**config.mk**
```make
export PLATFORM = asap7
export DESIGN_NAME = control_unit
export DESIGN_NICKNAME = d
export VERILOG_FILES = /design/src/rtl/ctrl_pkg.sv /design/src/rtl/lr_sc_reservation.sv /design/src/rtl/control_unit.sv
export SDC_FILE = /design/constraint.sdc
export NUM_CORES = 1
export LEC_CHECK = 0
export CAP_MARGIN = 0
export CORE_MARGIN = 0.75
export CORE_UTILIZATION = 48
export CORNER = BC
export DETAILED_ROUTE_END_ITERATION = 8
export DONT_BUFFER_PORTS = 1
export HOLD_SLACK_MARGIN = 12.0
export PLACE_DENSITY = 0.67
export SYNTH_ARGS = -nofsm -noshare
export SYNTH_HDL_FRONTEND = slang
export SYNTH_HIERARCHICAL = 1
export SYNTH_MINIMUM_KEEP_SIZE = 0
export SYNTH_SLANG_ARGS = --single-unit
```
**constraint.sdc**
```tcl
# times in ps, capacitances in fF
create_clock -name clk -period 225 [get_ports clk]
set_clock_uncertainty 10 [all_clocks]
set_input_delay 11.25 -clock clk [delete_from_list [all_inputs] [get_ports clk]]
set_output_delay 11.25 -clock clk [all_outputs]
set_load 1 [all_outputs]
```
**src/rtl/ctrl_pkg.sv**
```systemverilog
// Shared encodings for the RV32 control unit: opcodes, AMO selectors, ALU ops, immediate formats.
package ctrl_pkg;

  localparam logic [6:0] OP_R      = 7'b0110011;
  localparam logic [6:0] OP_I      = 7'b0010011;
  localparam logic [6:0] OP_LOAD   = 7'b0000011;
  localparam logic [6:0] OP_STORE  = 7'b0100011;
  localparam logic [6:0] OP_BRANCH = 7'b1100011;
  localparam logic [6:0] OP_AMO    = 7'b0101111;

  localparam logic [2:0] F3_WORD = 3'b010;
  localparam logic [2:0] F3_BEQ  = 3'b000;
  localparam logic [2:0] F3_SLTU = 3'b011;
  localparam logic [4:0] F5_LR   = 5'b00010;
  localparam logic [4:0] F5_SC   = 5'b00011;

  localparam logic [1:0] IMM_I = 2'b00;
  localparam logic [1:0] IMM_S = 2'b01;
  localparam logic [1:0] IMM_B = 2'b10;

  typedef enum logic [3:0] {
    ALU_ADD    = 4'b0000,
    ALU_SUB    = 4'b0001,
    ALU_AND    = 4'b0010,
    ALU_OR     = 4'b0011,
    ALU_XOR    = 4'b0100,
    ALU_SLT    = 4'b0101,
    ALU_SLL    = 4'b0110,
    ALU_SRL    = 4'b0111,
    ALU_SRA    = 4'b1000,
    ALU_PASS_A = 4'b1001
  } alu_op_t;

  // alt selects SUB/SRA; callers mask it for I-type so only SRAI honours it.
  function automatic alu_op_t alu_decode(input logic [2:0] f3, input logic alt);
    alu_op_t op;
    case (f3)
      3'b000:  op = alt ? ALU_SUB : ALU_ADD;
      3'b001:  op = ALU_SLL;
      3'b010:  op = ALU_SLT;
      3'b100:  op = ALU_XOR;
      3'b101:  op = alt ? ALU_SRA : ALU_SRL;
      3'b110:  op = ALU_OR;
      3'b111:  op = ALU_AND;
      default: op = ALU_ADD;
    endcase
    return op;
  endfunction

endpackage

```
**src/rtl/lr_sc_reservation.sv**
```systemverilog
// Single word-granular LR/SC reservation with a bounded lifetime.
// Cleared by SC, by a store hitting the reserved word, by reset, or on timeout.
module lr_sc_reservation
  import ctrl_pkg::*;
#(
  parameter int RES_TIMEOUT = 64,
  parameter int CNT_W       = 8
) (
  input  logic        clk,
  input  logic        reset,
  input  logic        is_lr,
  input  logic        is_sc,
  input  logic        is_sw,
  input  logic [31:0] alu_result,
  output logic        reserved_flag
);

  localparam logic [CNT_W-1:0] LIFETIME = CNT_W'(RES_TIMEOUT);
  localparam logic [CNT_W-1:0] ONE      = CNT_W'(1);

  logic             res_valid;
  logic [29:0]      res_addr;
  logic [CNT_W-1:0] res_cnt;
  logic             unused_byte_offset;

  assign unused_byte_offset = ^alu_result[1:0];
  assign reserved_flag      = res_valid && (res_addr == alu_result[31:2]);

  always_ff @(posedge clk) begin
    if (reset) begin
      res_valid <= 1'b0;
      res_addr  <= '0;
      res_cnt   <= '0;
    end else if (is_lr) begin
      res_valid <= 1'b1;
      res_addr  <= alu_result[31:2];
      res_cnt   <= LIFETIME;
    end else if (is_sc) begin
      res_valid <= 1'b0;
    end else if (is_sw && reserved_flag) begin
      res_valid <= 1'b0;
    end else if (res_valid) begin
      // Lifetime counts every cycle after the LR, including stores to other words.
      res_cnt <= res_cnt - ONE;
      if (res_cnt == ONE) res_valid <= 1'b0;
    end
  end

endmodule

```
**src/rtl/control_unit.sv**
```systemverilog
// RV32 single-cycle decode into datapath controls, plus the LR.W/SC.W reservation tracker.
module control_unit
  import ctrl_pkg::*;
#(
  parameter int RES_TIMEOUT = 64,
  parameter int CNT_W       = 8
) (
  input  logic        clk,
  input  logic        reset,
  input  logic [31:0] instruction,
  input  logic        zero,
  input  logic [31:0] alu_result,
  output logic        pc_src,
  output logic        mem_write,
  output logic [3:0]  alu_control,
  output logic        alu_src,
  output logic [1:0]  imm_src,
  output logic        reg_write,
  output logic        result_src,
  output logic        atomic_flag,
  output logic        reserved_flag
);

  logic [6:0] opcode;
  logic [2:0] f3;
  logic [4:0] f5;
  logic       alt;
  logic       is_lr;
  logic       is_sc;
  logic       is_sw;
  logic       res_hit;
  logic       unused_insn;

  assign opcode      = instruction[6:0];
  assign f3          = instruction[14:12];
  assign f5          = instruction[31:27];
  assign alt         = instruction[30];
  assign unused_insn = ^{instruction[26:15], instruction[11:7]};

  assign is_lr = (opcode == OP_AMO) && (f3 == F3_WORD) && (f5 == F5_LR);
  assign is_sc = (opcode == OP_AMO) && (f3 == F3_WORD) && (f5 == F5_SC);
  assign is_sw = (opcode == OP_STORE) && (f3 == F3_WORD);

  lr_sc_reservation #(
    .RES_TIMEOUT(RES_TIMEOUT),
    .CNT_W      (CNT_W)
  ) u_res (
    .clk          (clk),
    .reset        (reset),
    .is_lr        (is_lr),
    .is_sc        (is_sc),
    .is_sw        (is_sw),
    .alu_result   (alu_result),
    .reserved_flag(res_hit)
  );

  always_comb begin
    logic legal;
    legal         = 1'b0;
    pc_src        = 1'b0;
    mem_write     = 1'b0;
    alu_control   = ALU_ADD;
    alu_src       = 1'b0;
    imm_src       = IMM_I;
    reg_write     = 1'b0;
    result_src    = 1'b0;
    atomic_flag   = 1'b0;
    reserved_flag = res_hit;

    case (opcode)
      OP_R: begin
        legal       = (f3 != F3_SLTU);
        reg_write   = 1'b1;
        alu_control = alu_decode(f3, alt);
      end
      OP_I: begin
        legal       = (f3 != F3_SLTU);
        reg_write   = 1'b1;
        alu_src     = 1'b1;
        alu_control = alu_decode(f3, alt && (f3 == 3'b101));
      end
      OP_LOAD: begin
        legal      = (f3 == F3_WORD);
        alu_src    = 1'b1;
        result_src = 1'b1;
        reg_write  = 1'b1;
      end
      OP_STORE: begin
        legal     = is_sw;
        alu_src   = 1'b1;
        imm_src   = IMM_S;
        mem_write = 1'b1;
      end
      OP_BRANCH: begin
        legal       = (f3 == F3_BEQ);
        imm_src     = IMM_B;
        alu_control = ALU_SUB;
        pc_src      = zero;
      end
      OP_AMO: begin
        legal       = is_lr || is_sc;
        alu_control = ALU_PASS_A;
        atomic_flag = 1'b1;
        reg_write   = 1'b1;
        result_src  = is_lr;
        mem_write   = is_sc && res_hit;
      end
      default: legal = 1'b0;
    endcase

    // Unrecognised encodings and reset both present an all-zero control bus.
    if (reset || !legal) begin
      pc_src        = 1'b0;
      mem_write     = 1'b0;
      alu_control   = ALU_ADD;
      alu_src       = 1'b0;
      imm_src       = IMM_I;
      reg_write     = 1'b0;
      result_src    = 1'b0;
      atomic_flag   = 1'b0;
      reserved_flag = 1'b0;
    end
  end

endmodule

```
Word level (Yosys, flattened, before mapping). Cells that the tools add are included.

Flip-flop bits (word level): 39. Bits of input ports: 67. Output and inout bits: 13. Logic and storage cells: 78.

$add $sub $neg: 1. Equality and inequality tests: 19. Multiplexer cells: 33. Bitwise gates (word level): 2. Reductions and logical operators: 19.

Operators by type and width (count): 4-bit case mux with 7 select lines (2); 30-bit equality test (1); 7-bit 2-to-1 mux (4); 7-bit by 6-bit equality test with 1-bit output, second input constant (3); 1-bit 2-to-1 mux (18); 4-bit case mux with 4 select lines (1); 3-bit equality test, second input constant (4); 4-bit 2-to-1 mux (3); 5-bit by 2-bit equality test with 1-bit output, second input constant (2); 8-bit by 1-bit equality test with 1-bit output, second input constant (1); 1-bit logical AND (8); 8-bit by 1-bit subtractor with 8-bit output, second input constant (1); 7-bit by 2-bit equality test with 1-bit output, second input constant (1); 7-bit by 5-bit equality test with 1-bit output, second input constant (1); 7-bit equality test, second input constant (1); 3-bit AND reduction (2); 1-bit case mux with 5 select lines (1); 2-bit != test, second input constant (2); 1-bit case mux with 2 select lines (2); 2-bit case mux with 2 select lines (1); 2-bit OR reduction (2); 4-bit OR reduction (1); 3-bit by 1-bit equality test with 1-bit output, second input constant (1); 3-bit by 2-bit equality test with 1-bit output, second input constant (1); other kinds (8) (10).

Logic depth before layout (Yosys ltp). Gate-level depths: netlist of run 1.

Word-level depth: 8. Gate-level depth with buffers: 9. Mapped depth without buffers: 7.

By module. Netlist of run 1, hierarchy kept.

Modules (own cells, without submodules): lr_sc_reservation (times used 1, cells each 204, area an instance 29.087 um2, seq. area each 11.372 um2); control_unit (times used 1, cells each 61, area an instance 5.876 um2, seq. area each 0.000 um2).

Worst setup path before layout of run 1. No wires, ideal clock.

Kind: flip-flop to flip-flop. Start point: reg u_res.res_addr[28]. End point: reg u_res.res_cnt[1]. Setup time: 15.0 ps. Data arrival time: 198.2 ps. Required time: 200.0 ps. Setup slack: 1.8 ps. Stages on the path, launching flop included: 8. Path buffers: 0. Period minus slack after synthesis: 223.2 ps. Cells stage by stage: DFFHQNx1 -> OA22x2 -> AND5x1 -> AND4x2 -> AND5x2 -> AO21x2 -> OA211x2 -> OR2x2.

Cells in the longest elaborated chain, start to end: 5.

Ends and longest elaborated chain: start: declaration (RTL line lr_sc_reservation.sv:22) `logic [29:0] res_addr;`; start signal: assignment (RTL line lr_sc_reservation.sv:36) `res_addr <= alu_result[31:2];`; 30-bit equality test (RTL line lr_sc_reservation.sv:27) `assign reserved_flag = res_valid && (res_addr == alu_result[31:2]);`; 1-bit logical AND (RTL line lr_sc_reservation.sv:27); named net res_hit (RTL line control_unit.sv:31) `logic res_hit;`; 1-bit logical AND (RTL line lr_sc_reservation.sv:40) `end else if (is_sw && reserved_flag) begin`; 1-bit inverter (no line); 3-bit AND reduction (no line); end signal: assignment (RTL line lr_sc_reservation.sv:44) `res_cnt <= res_cnt - ONE;`; end: declaration (RTL line lr_sc_reservation.sv:23) `logic [CNT_W-1:0] res_cnt;`.

The timed path passes the listed nets, and every way through them passes these cells. A chain may end at the register's enable or synchronous reset.

Final worst setup path of run 1.
Start point: reg u_res.res_addr[6]. End point: out mem_write.

Cells in the longest elaborated chain, start to end: 5.

Ends and longest elaborated chain: 30-bit equality test (RTL line lr_sc_reservation.sv:27); 1-bit logical AND (RTL line lr_sc_reservation.sv:27); named net res_hit (RTL line control_unit.sv:31); 1-bit logical AND (RTL line control_unit.sv:106) `mem_write = is_sc && res_hit;`; 1-bit case mux with 2 select lines (RTL line control_unit.sv:70) `case (opcode)`; 1-bit 2-to-1 mux (RTL line control_unit.sv:112) `if (reset || !legal) begin`; end: declaration (RTL line control_unit.sv:14) `output logic mem_write,`.

The timed path passes the listed nets, and every way through them passes these cells.

==> results.sh, run 1 <==
export IMPL_ys_flop_type="DFFHQNx1"
export IMPL_dieArea_um2=100.7
export IMPL_pin_count=80
export IMPL_power_mw=0.4612
export IMPL_rows=31
export IMPL_coreArea_um2=70.96
export IMPL_grt_pass1_wl_mm=1.250
export IMPL_setup_ws_ps=-34.50
export IMPL_violations="setup timing"
export IMPL_cts_path_max_buffers=2
export IMPL_whs_ps=14.16
export IMPL_overflow=0
export IMPL_timing_rr_end="u_res/res_cnt[2]"
export IMPL_hold_path_class="in2reg"
export IMPL_die_height_um=10.03
export IMPL_dr_pass1_iters=4
export IMPL_yosysSeqAreaShare_pct=32.53
export IMPL_crit_required_ps=204
export IMPL_seqCellArea_um2=11.37
export IMPL_drt_iter0_drc=70
export IMPL_multi_input_area_um2=21.33
export IMPL_htreeDepth=2
export IMPL_synth_cells=265
export IMPL_ys_ff_latch=39
export IMPL_min_period_ps=259.5
export IMPL_cp_arrival_ps=238
export IMPL_finalHoldViolations=0
export IMPL_routedWlPerCell_um=1.716
export IMPL_synth_nets=332
export IMPL_fmax_mhz=3853
export IMPL_report_final_slew_viol_count=0
export IMPL_root_buffer="BUFx2"
export IMPL_status="complete, but fails checks"
export IMPL_leakage_nw=31.56
export IMPL_ys_top_cells_by_area="DFFHQNx1 (33%), OA211x2 (12%), NAND2x1 (9.5%)"
export IMPL_insertion_delay_ps=40
export IMPL_rsz0062_at_grt="true"
export IMPL_first_global_vias=2886
export IMPL_io_buffer_count=0
export IMPL_yosysWarnings=33
export IMPL_die_x_um=10.03
export IMPL_start_util_pct=49.27
export IMPL_yosysTopAreaCellShare_pct=32.53
export IMPL_start_kind="flop"
export IMPL_synth_cell_type_count=31
export IMPL_diodes=0
export IMPL_cts_made_buffers=5
export IMPL_nets=469
export IMPL_setup_viol=10
export IMPL_hold_depth=5
export IMPL_crit_path_end="mem_write"
export IMPL_reg2reg_depth=8
export IMPL_worstPathMaxFanout=3
export IMPL_clkTransAtPathRegs_ps=27
export IMPL_post_cts_resized=0
export IMPL_syn_to_final_growth_pct=33.90
export IMPL_ant_nets=0
export IMPL_avgViaCountPerCell=6.576
export IMPL_routed_wl_um=798
export IMPL_r2r_start="u_res/res_addr[6]"
export IMPL_critPathLaunch="u_res/res_addr[6]"
export IMPL_yosysMostFrequentCell="DFFHQNx1"
export IMPL_power_density_cell_area_nw_per_um2=9851
export IMPL_grt_usage_pct=9.566
export IMPL_synth_area_per_cell_um2=0.1319
export IMPL_endpoint_kind="output pin"
export IMPL_synthArstFlopShare_pct=0
export IMPL_cts_tree="built"
export IMPL_place_gp_congestion=0.5493
export IMPL_rrSetupSlack_ps=-13
export IMPL_fin_crit_sh_pct=115.3
export IMPL_cap_violations=0
export IMPL_synthTopCellsByCount="DFFHQNx1 (39), NAND2x1 (38), OA211x2 (36), INVx1 (19), AND3x1 (14)"
export IMPL_drive_gt1_share_pct=57.57
export IMPL_clock_sink_count=39
export IMPL_slew_headroom_pct=58.11
export IMPL_peakVddDrop_mv=2.964
export IMPL_synth_area_um2=34.96
export IMPL_nFillCells=338
export IMPL_route_detailed_drc=0
export IMPL_path_class="reg2out"
export IMPL_route_vias_total=3058
export IMPL_grt_max_degree=44
export IMPL_yosysTopAreaCell="DFFHQNx1"
export IMPL_dp_hpwl_um=458.8
export IMPL_place_ws_ps=-3.761
export IMPL_tightest_slew_ps=134.0
-- worst max-delay path, stage by stage (launching register included) --
cell	delay [ps]
DFFHQNx1	49
OA22x2	19
AND5x1	29
AND4x2	26
AND5x2	25
BUFx3	14
AO32x1	17
AND3x1	20
-- cells by family after synthesis --
| family | synth area share, % |
|---|---|
| simple gates | 29.32 |
| compound gates | 23.98 |
| flops | 32.53 |
| buf+inv | 6.464 |
| xor+xnor | 7.715 |
-- metal layers --
metal | track usage, % | up-vias | routed length (µm)
M7 | 0 | - | 0
M6 | 0 | 0 | 0
M5 | 3.069 | 0 | 34
M2 | 21.20 | 1594 | 296
M1 | - | 1238 | -
M4 | 3.310 | 44 | 73
M3 | 18.94 | 182 | 393
-- layout make-up --
cell class / instances / share of cell area, %
inverters: 19 / 1.775
multi-input cells: 192 / 45.56
repair buffers: 145 / 23.26
well taps: 62 / 3.862
flip-flops and latches: 39 / 24.29
clock inverters: 2 / 0.3114
clock buffers: 6 / 0.9343
-- placed cells by master (no fill, tap or decap), types with 2 or more instances in the layout --
cell type	count
BUFx2	133
DFFHQNx1	39
NAND2x1	38
OA211x2	36
INVx1	19
BUFx3	17
AND3x1	14
AND4x1	13
OA21x2	9
XOR2x1	8
AND5x1	7
XOR2x2	7
NOR2x1	6
AOI22x1	6
OR2x2	6
OR3x1	6
AND4x2	6
AO21x1	5
AND2x2	4
AOI21x1	4
OA22x2	4
AO32x1	3
AND5x2	2
INVx3	2
AO21x2	2
-- how the worst min path moves through the flow --
stage                         startpoint                  to  slack, ps
final                     instruction[5]    u_res/res_cnt[6]         14
after global routing      alu_result[10]   u_res/res_addr[8]         13
after CTS                 alu_result[29]  u_res/res_addr[27]         -9
after detailed placement  alu_result[24]  u_res/res_addr[22]         12
after global placement    alu_result[24]  u_res/res_addr[22]         12
after floorplan            alu_result[2]   u_res/res_addr[0]         12
-- metrics by stage --
step,instances,cell area (µm²),utilization [%],TNS [ps]
after floorplan,265,34.96,-,0
after global placement,328,36.80,51.86,-10.94
after detailed placement,328,36.80,51.86,-9.710
after CTS,438,44.83,63.18,-126.9
after global routing,465,46.82,65.97,-186.3
final,465,46.82,65.97,-116.7
-- flip-flops by register name (all words and copies together), names as in the netlist --
name             flops
u_res/res_addr      30
u_res/res_cnt        8
u_res/res_valid      1
-- repair_timing --
| item | CTS | global route |
|---|---|---|
| endpoints found under the setup margin | 6 | 11 |
| hold buffers | 101 | 26 |
| endpoints found under the hold margin | 39 | 13 |
| setup buffers | 1 | 1 |
| pin swaps | 8 | 7 |
-- power breakdown --
group / internal [mW] / total, mW / switching [mW] / leakage (nW)
Clock: 0.0408 / 0.133 / 0.0917 / 0.359
Sequential: 0.259 / 0.259 / 0.0000167 / 6.44
Combinational: 0.0435 / 0.0693 / 0.0258 / 24.8
Note: power is estimated with default switching activity, not from simulation.
==> inputs of run 2 (changes only) <==
--- a/config.mk
+++ b/config.mk
@@ -13,6 +13,7 @@
 export DONT_BUFFER_PORTS = 1
 export HOLD_SLACK_MARGIN = 12.0
 export PLACE_DENSITY = 0.67
+export SETUP_SLACK_MARGIN = 40.0
 export SYNTH_ARGS = -nofsm -noshare
 export SYNTH_HDL_FRONTEND = slang
 export SYNTH_HIERARCHICAL = 1
==> run 2 against run 1 <==
  * Hold slack worse by 0.60 ps
  * Largest power group unchanged
  * The run still ends with setup timing unresolved
  * Largest cell class unchanged
  * Clock power is 11% higher
  * Global-route usage up 0.11 points
==> results.sh, run 2 (synthesized netlist as in run 1, its figures left out) <==
export IMPL_route_vias_total=3133
export IMPL_fmax_mhz=3833
export IMPL_use_m2_pct=20.64
export IMPL_cts_path_max_buffers=2
export IMPL_tightest_slew_ps=131.0
export IMPL_use_m4_pct=3.596
export IMPL_timing_rr_end="u_res/res_cnt[2]"
export IMPL_clock_sink_count=39
export IMPL_peakVddDrop_mv=4.362
export IMPL_dr_pass1_iters=4
export IMPL_cts_made_buffers=5
export IMPL_endpoint_kind="output pin"
export IMPL_dp_cells=328
export IMPL_fin_cells=467
export IMPL_grt_m3_usage_pct=19.92
export IMPL_first_global_vias=2884
export IMPL_layout_cells_most_common_list="BUFx2 (133), DFFHQNx1 (39), NAND2x1 (38), OA211x2 (36)"
export IMPL_setup_viol=11
export IMPL_hold_start="alu_result[25]"
export IMPL_rsz0062_at_grt="true"
export IMPL_crit_required_ps=204
export IMPL_clkTransAtPathRegs_ps=32
export IMPL_worstPathMaxFanout=2
export IMPL_grt_usage_pct=9.674
export IMPL_r2r_start="u_res/res_addr[24]"
export IMPL_pin_count=80
export IMPL_insertion_delay_ps=41
export IMPL_worstPathCellList="XOR2x1, AND5x1, AND4x2, AND5x2, BUFx3, AO32x1, AND3x1"
export IMPL_cp_arrival_ps=240
export IMPL_die_x_um=10.03
export IMPL_violations="setup timing"
export IMPL_slew_headroom_pct=59.05
export IMPL_hold_path_class="in2reg"
export IMPL_finalHoldViolations=0
export IMPL_die_height_um=10.03
export IMPL_ant_nets=0
export IMPL_coreArea_um2=70.96
export IMPL_dieArea_um2=100.7
export IMPL_place_gp_congestion=0.5690
export IMPL_biggestRegsByFlops="u_res/res_addr (30), u_res/res_cnt (8), u_res/res_valid (1)"
export IMPL_hold_depth=5
export IMPL_rows=31
export IMPL_grt_max_degree=45
export IMPL_leakage_nw=32.06
export IMPL_syn_to_final_growth_pct=34.74
export IMPL_slowest_stage="DFFHQNx1"
export IMPL_place_ws_ps=-3.648
export IMPL_rrSetupSlack_ps=-13
export IMPL_io_buffer_count=0
export IMPL_layout_commonest_cell="BUFx2"
export IMPL_nets=471
export IMPL_whs_ps=13.55
export IMPL_power_density_cell_area_nw_per_um2=10130
export IMPL_report_final_slew_viol_count=0
export IMPL_drt_iter0_drc=64
export IMPL_root_buffer="BUFx2"
export IMPL_routed_wl_um=820
export IMPL_routedWlPerCell_um=1.756
export IMPL_diodes=0
export IMPL_start_util_pct=49.27
export IMPL_power_mw=0.4772
export IMPL_setup_ws_ps=-35.92
export IMPL_cpPeakStageDelay_ps=48
export IMPL_hold_path_end="u_res/res_addr[23]"
export IMPL_reg2reg_depth=8
export IMPL_avgViaCountPerCell=6.709
export IMPL_drive_gt1_share_pct=58.27
export IMPL_start_kind="flop"
export IMPL_dp_hpwl_um=472.8
export IMPL_busiest_layer="M2"
export IMPL_post_cts_resized=0
export IMPL_fin_crit_sh_pct=116.0
export IMPL_largest_reg_flops=30
export IMPL_overflow=0
export IMPL_route_detailed_drc=0
export IMPL_largest_register="u_res/res_addr"
export IMPL_status="complete, but fails checks"
export IMPL_cts_tree="built"
export IMPL_min_period_ps=260.9
export IMPL_htreeDepth=2
export IMPL_grt_pass1_wl_mm=1.260
export IMPL_cap_violations=0
export IMPL_path_class="reg2out"
==> run 2: changes by cell type in the layout (fill, tap and decap cells not counted), sizes merged <==
cell,delta
BUF,+2
==> run 2: final cells by class <==
| type | instances | area (µm²) |
|---|---|---|
| well taps | 62 | 1.808 |
| clock buffers | 6 | 0.4811 |
| flip-flops and latches | 39 | 11.37 |
| inverters | 19 | 0.8602 |
| fillers | 371 | 23.85 |
| clock inverters | 2 | 0.1895 |
| multi-input cells | 192 | 21.35 |
| repair buffers | 147 | 11.05 |
==> run 2: what timing repair did <==
action / 4_1_cts / 5_1_grt
pin swaps: 8 / 4
hold buffers: 101 / 27
endpoints found under the hold margin: 39 / 14
setup buffers: 0 / 3
endpoints found under the setup margin: 11 / 11
==> run 2: metrics by stage <==
step | TNS (ps) | cell area, µm² | util, %
after floorplan | 0 | 35.33 | -
after global placement | -5.184 | 36.84 | 51.92
after detailed placement | -9.264 | 36.84 | 51.92
after CTS | -70.22 | 44.88 | 63.24
after global routing | -206.0 | 47.11 | 66.39
final | -144.5 | 47.11 | 66.39
==> run 2: worst max path at each step <==
stage	startpoint	cells after the start	to
2_1_floorplan	u_res/res_addr[11]	7	u_res/res_cnt[1]
3_3_place_gp	u_res/res_addr[21]	7	u_res/res_cnt[2]
3_5_place_dp	u_res/res_addr[21]	7	u_res/res_cnt[2]
4_1_cts	u_res/res_addr[11]	7	mem_write
5_1_grt	u_res/res_addr[24]	7	mem_write
6_report	u_res/res_addr[24]	7	mem_write
==> run 2: critical path: cells and delay by family, from the launching register on <==
family	cells	cell delay (ps)
AND/OR/NAND/NOR	4	99
XOR/XNOR	1	19
flip-flops	1	48
buffers and inverters	1	14
AO/OA/AOI/OAI	1	17
==> run 2: power by group <==
part / switching [mW] / total [mW] / internal (mW)
logic: 0.0260 / 0.0695 / 0.0435
clock network: 0.100 / 0.148 / 0.0479
registers: 0.0000167 / 0.259 / 0.259
==> run 2: layer usage <==
layer	wire [µm]	vias up
M7	0	-
M6	0	0
M5	39	0
M4	67	43
M3	411	185
M2	301	1665
M1	-	1240
==> inputs of run 3 (changes only) <==
--- a/config.mk
+++ b/config.mk
@@ -9,10 +9,11 @@
 export CORE_MARGIN = 0.75
 export CORE_UTILIZATION = 48
 export CORNER = BC
+export CTS_BUF_LIST = BUFx8_ASAP7_75t_R BUFx16f_ASAP7_75t_R
 export DETAILED_ROUTE_END_ITERATION = 8
 export DONT_BUFFER_PORTS = 1
 export HOLD_SLACK_MARGIN = 12.0
-export PLACE_DENSITY = 0.67
+export PLACE_DENSITY = 0.71
 export SETUP_SLACK_MARGIN = 40.0
 export SYNTH_ARGS = -nofsm -noshare
 export SYNTH_HDL_FRONTEND = slang
==> run 3 against run 2 <==
  * Clock power is 43% higher
  * Non-clock buffer count is 11 lower
  * Via count is 1.7% lower
  * Largest cell class unchanged
  * Flip-flop and latch count stayed put
  * Total power is 13% higher
  * Core utilization is 0.62 points lower
  * First-iteration DRC count is 30% higher
  * Highest routed layer unchanged
  * Final cell count is 2.6% lower
  * Critical path type unchanged
  * The run still ends with setup timing unresolved
  * Worst setup slack better by 7.0 ps
==> results.sh, run 3 (synthesized netlist as in run 1, its figures left out) <==
export IMPL_peakVddDrop_mv=3.531
export IMPL_whs_ps=12.50
export IMPL_root_buffer="BUFx8"
export IMPL_min_period_ps=253.9
export IMPL_rsz0062_at_grt="true"
export IMPL_biggestRegsByFlops="u_res/res_addr (30), u_res/res_cnt (8), u_res/res_valid (1)"
export IMPL_slowest_stage="DFFHQNx1"
export IMPL_reg2reg_depth=8
export IMPL_largest_reg_flops=30
export IMPL_leakage_nw=31.45
export IMPL_clkTransAtPathRegs_ps=12
export IMPL_dp_cells=325
export IMPL_r2r_start="u_res/res_addr[9]"
export IMPL_power_density_cell_area_nw_per_um2=11580
export IMPL_diodes=0
export IMPL_finalHoldViolations=0
export IMPL_use_m4_pct=3.801
export IMPL_start_kind="flop"
export IMPL_worstPathCellList="XOR2x1, AND4x1, AND5x1, AND5x2, BUFx3, AO32x1, AND3x1"
export IMPL_critPathLaunch="u_res/res_addr[9]"
export IMPL_setup_viol=10
export IMPL_cp_arrival_ps=233
export IMPL_grt_usage_pct=9.709
export IMPL_busiest_layer="M2"
export IMPL_avgViaCountPerCell=6.769
export IMPL_clock_sink_count=39
export IMPL_route_vias_total=3080
export IMPL_io_buffer_count=0
export IMPL_die_height_um=10.03
export IMPL_cpPeakStageDelay_ps=45
export IMPL_crit_required_ps=204
export IMPL_pin_count=80
export IMPL_tightest_slew_ps=128.0
export IMPL_drt_iter0_drc=83
export IMPL_worstPathMaxFanout=2
export IMPL_grt_m3_usage_pct=19.54
export IMPL_drive_gt1_share_pct=57.00
export IMPL_fin_area_um2=46.67
export IMPL_place_ws_ps=-2.576
export IMPL_layout_commonest_cell="BUFx2"
export IMPL_fin_util_pct=65.77
export IMPL_grt_pass1_wl_mm=1.263
export IMPL_grt_max_degree=41
export IMPL_setup_ws_ps=-28.90
export IMPL_layout_cells_most_common_list="BUFx2 (122), DFFHQNx1 (39), NAND2x1 (38), OA211x2 (36), INVx1 (18)"
export IMPL_report_final_slew_viol_count=0
export IMPL_cts_tree="built"
export IMPL_power_mw=0.5406
export IMPL_cts_path_max_buffers=2
export IMPL_largest_register="u_res/res_addr"
export IMPL_slew_headroom_pct=60.01
export IMPL_fin_cells=455
export IMPL_dpl_cell_area_um2=36.58
export IMPL_nFillCells=338
export IMPL_hold_path_class="in2reg"
export IMPL_dieArea_um2=100.7
export IMPL_cts_made_buffers=5
export IMPL_die_x_um=10.03
export IMPL_syn_to_final_growth_pct=33.49
export IMPL_dp_hpwl_um=475.7
export IMPL_fin_tns_setup_ps=-92.21
export IMPL_dr_pass1_iters=4
export IMPL_start_util_pct=49.27
export IMPL_fin_crit_sh_pct=112.8
export IMPL_timing_rr_end="u_res/res_cnt[2]"
export IMPL_violations="setup timing"
export IMPL_nets=460
export IMPL_ant_nets=0
export IMPL_overflow=0
export IMPL_rrSetupSlack_ps=-14
export IMPL_path_class="reg2out"
export IMPL_routed_wl_um=792
export IMPL_cap_violations=0
export IMPL_post_cts_resized=0
export IMPL_fmax_mhz=3939
export IMPL_status="complete, but fails checks"
export IMPL_coreArea_um2=70.96
export IMPL_endpoint_kind="output pin"
export IMPL_first_global_vias=2908
export IMPL_place_gp_congestion=0.5456
export IMPL_crit_path_end="mem_write"
export IMPL_routedWlPerCell_um=1.741
export IMPL_rows=31
export IMPL_htreeDepth=2
export IMPL_route_detailed_drc=0
export IMPL_use_m2_pct=20.19
export IMPL_insertion_delay_ps=36
-- run 3: layout make-up --
cell class	instances	area [µm²]	share of cell area (%)
tap	62	1.808	3.874
timing repair buffer	136	10.18	21.81
clock buffer	6	1.050	2.249
sequential	39	11.37	24.37
inverter	19	0.8602	1.843
multi-input combinational	192	21.35	45.74
clock inverter	1	0.05832	0.1250
-- run 3: how the worst min path moves through the flow --
stage,start,cells past startpoint,slack [ps],end
after detailed placement,alu_result[24],1,12,u_res/res_addr[22]
after global placement,alu_result[31],1,12,u_res/res_addr[29]
after global routing,instruction[27],4,14,u_res/res_valid
after CTS,alu_result[12],3,-2,u_res/res_addr[10]
after floorplan,alu_result[2],1,12,u_res/res_addr[0]
final,instruction[27],4,13,u_res/res_valid
-- run 3: worst max-delay path: cells and delay by family, from the launching register on --
family / cells / cell delay (ps)
AO/OA/AOI/OAI: 1 / 18
XOR/XNOR: 1 / 18
buffers and inverters: 1 / 14
flip-flops: 1 / 45
AND/OR/NAND/NOR: 4 / 101
-- run 3: what timing repair did --
| item | in CTS | in global routing |
|---|---|---|
| hold buffers | 102 | 20 |
| endpoints found under the setup margin | 11 | 11 |
| hold endpoints to repair | 38 | 10 |
| setup buffers | 0 | 1 |
| pin swaps | 5 | 1 |
-- run 3: routing by layer --
metal | part of all wire (%) | wire length [µm]
M2 | 35 | 277
M7 | 0 | 0
M6 | 0 | 0
M5 | 5.6 | 44
M4 | 11 | 85
M3 | 49 | 385
-- run 3: report_power, final --
part	total (mW)	switching [mW]	leakage [nW]	internal [mW]
Combinational	0.0674	0.0250	24.1	0.0423
Clock	0.211	0.0894	0.946	0.122
Sequential	0.262	0.0000169	6.44	0.262
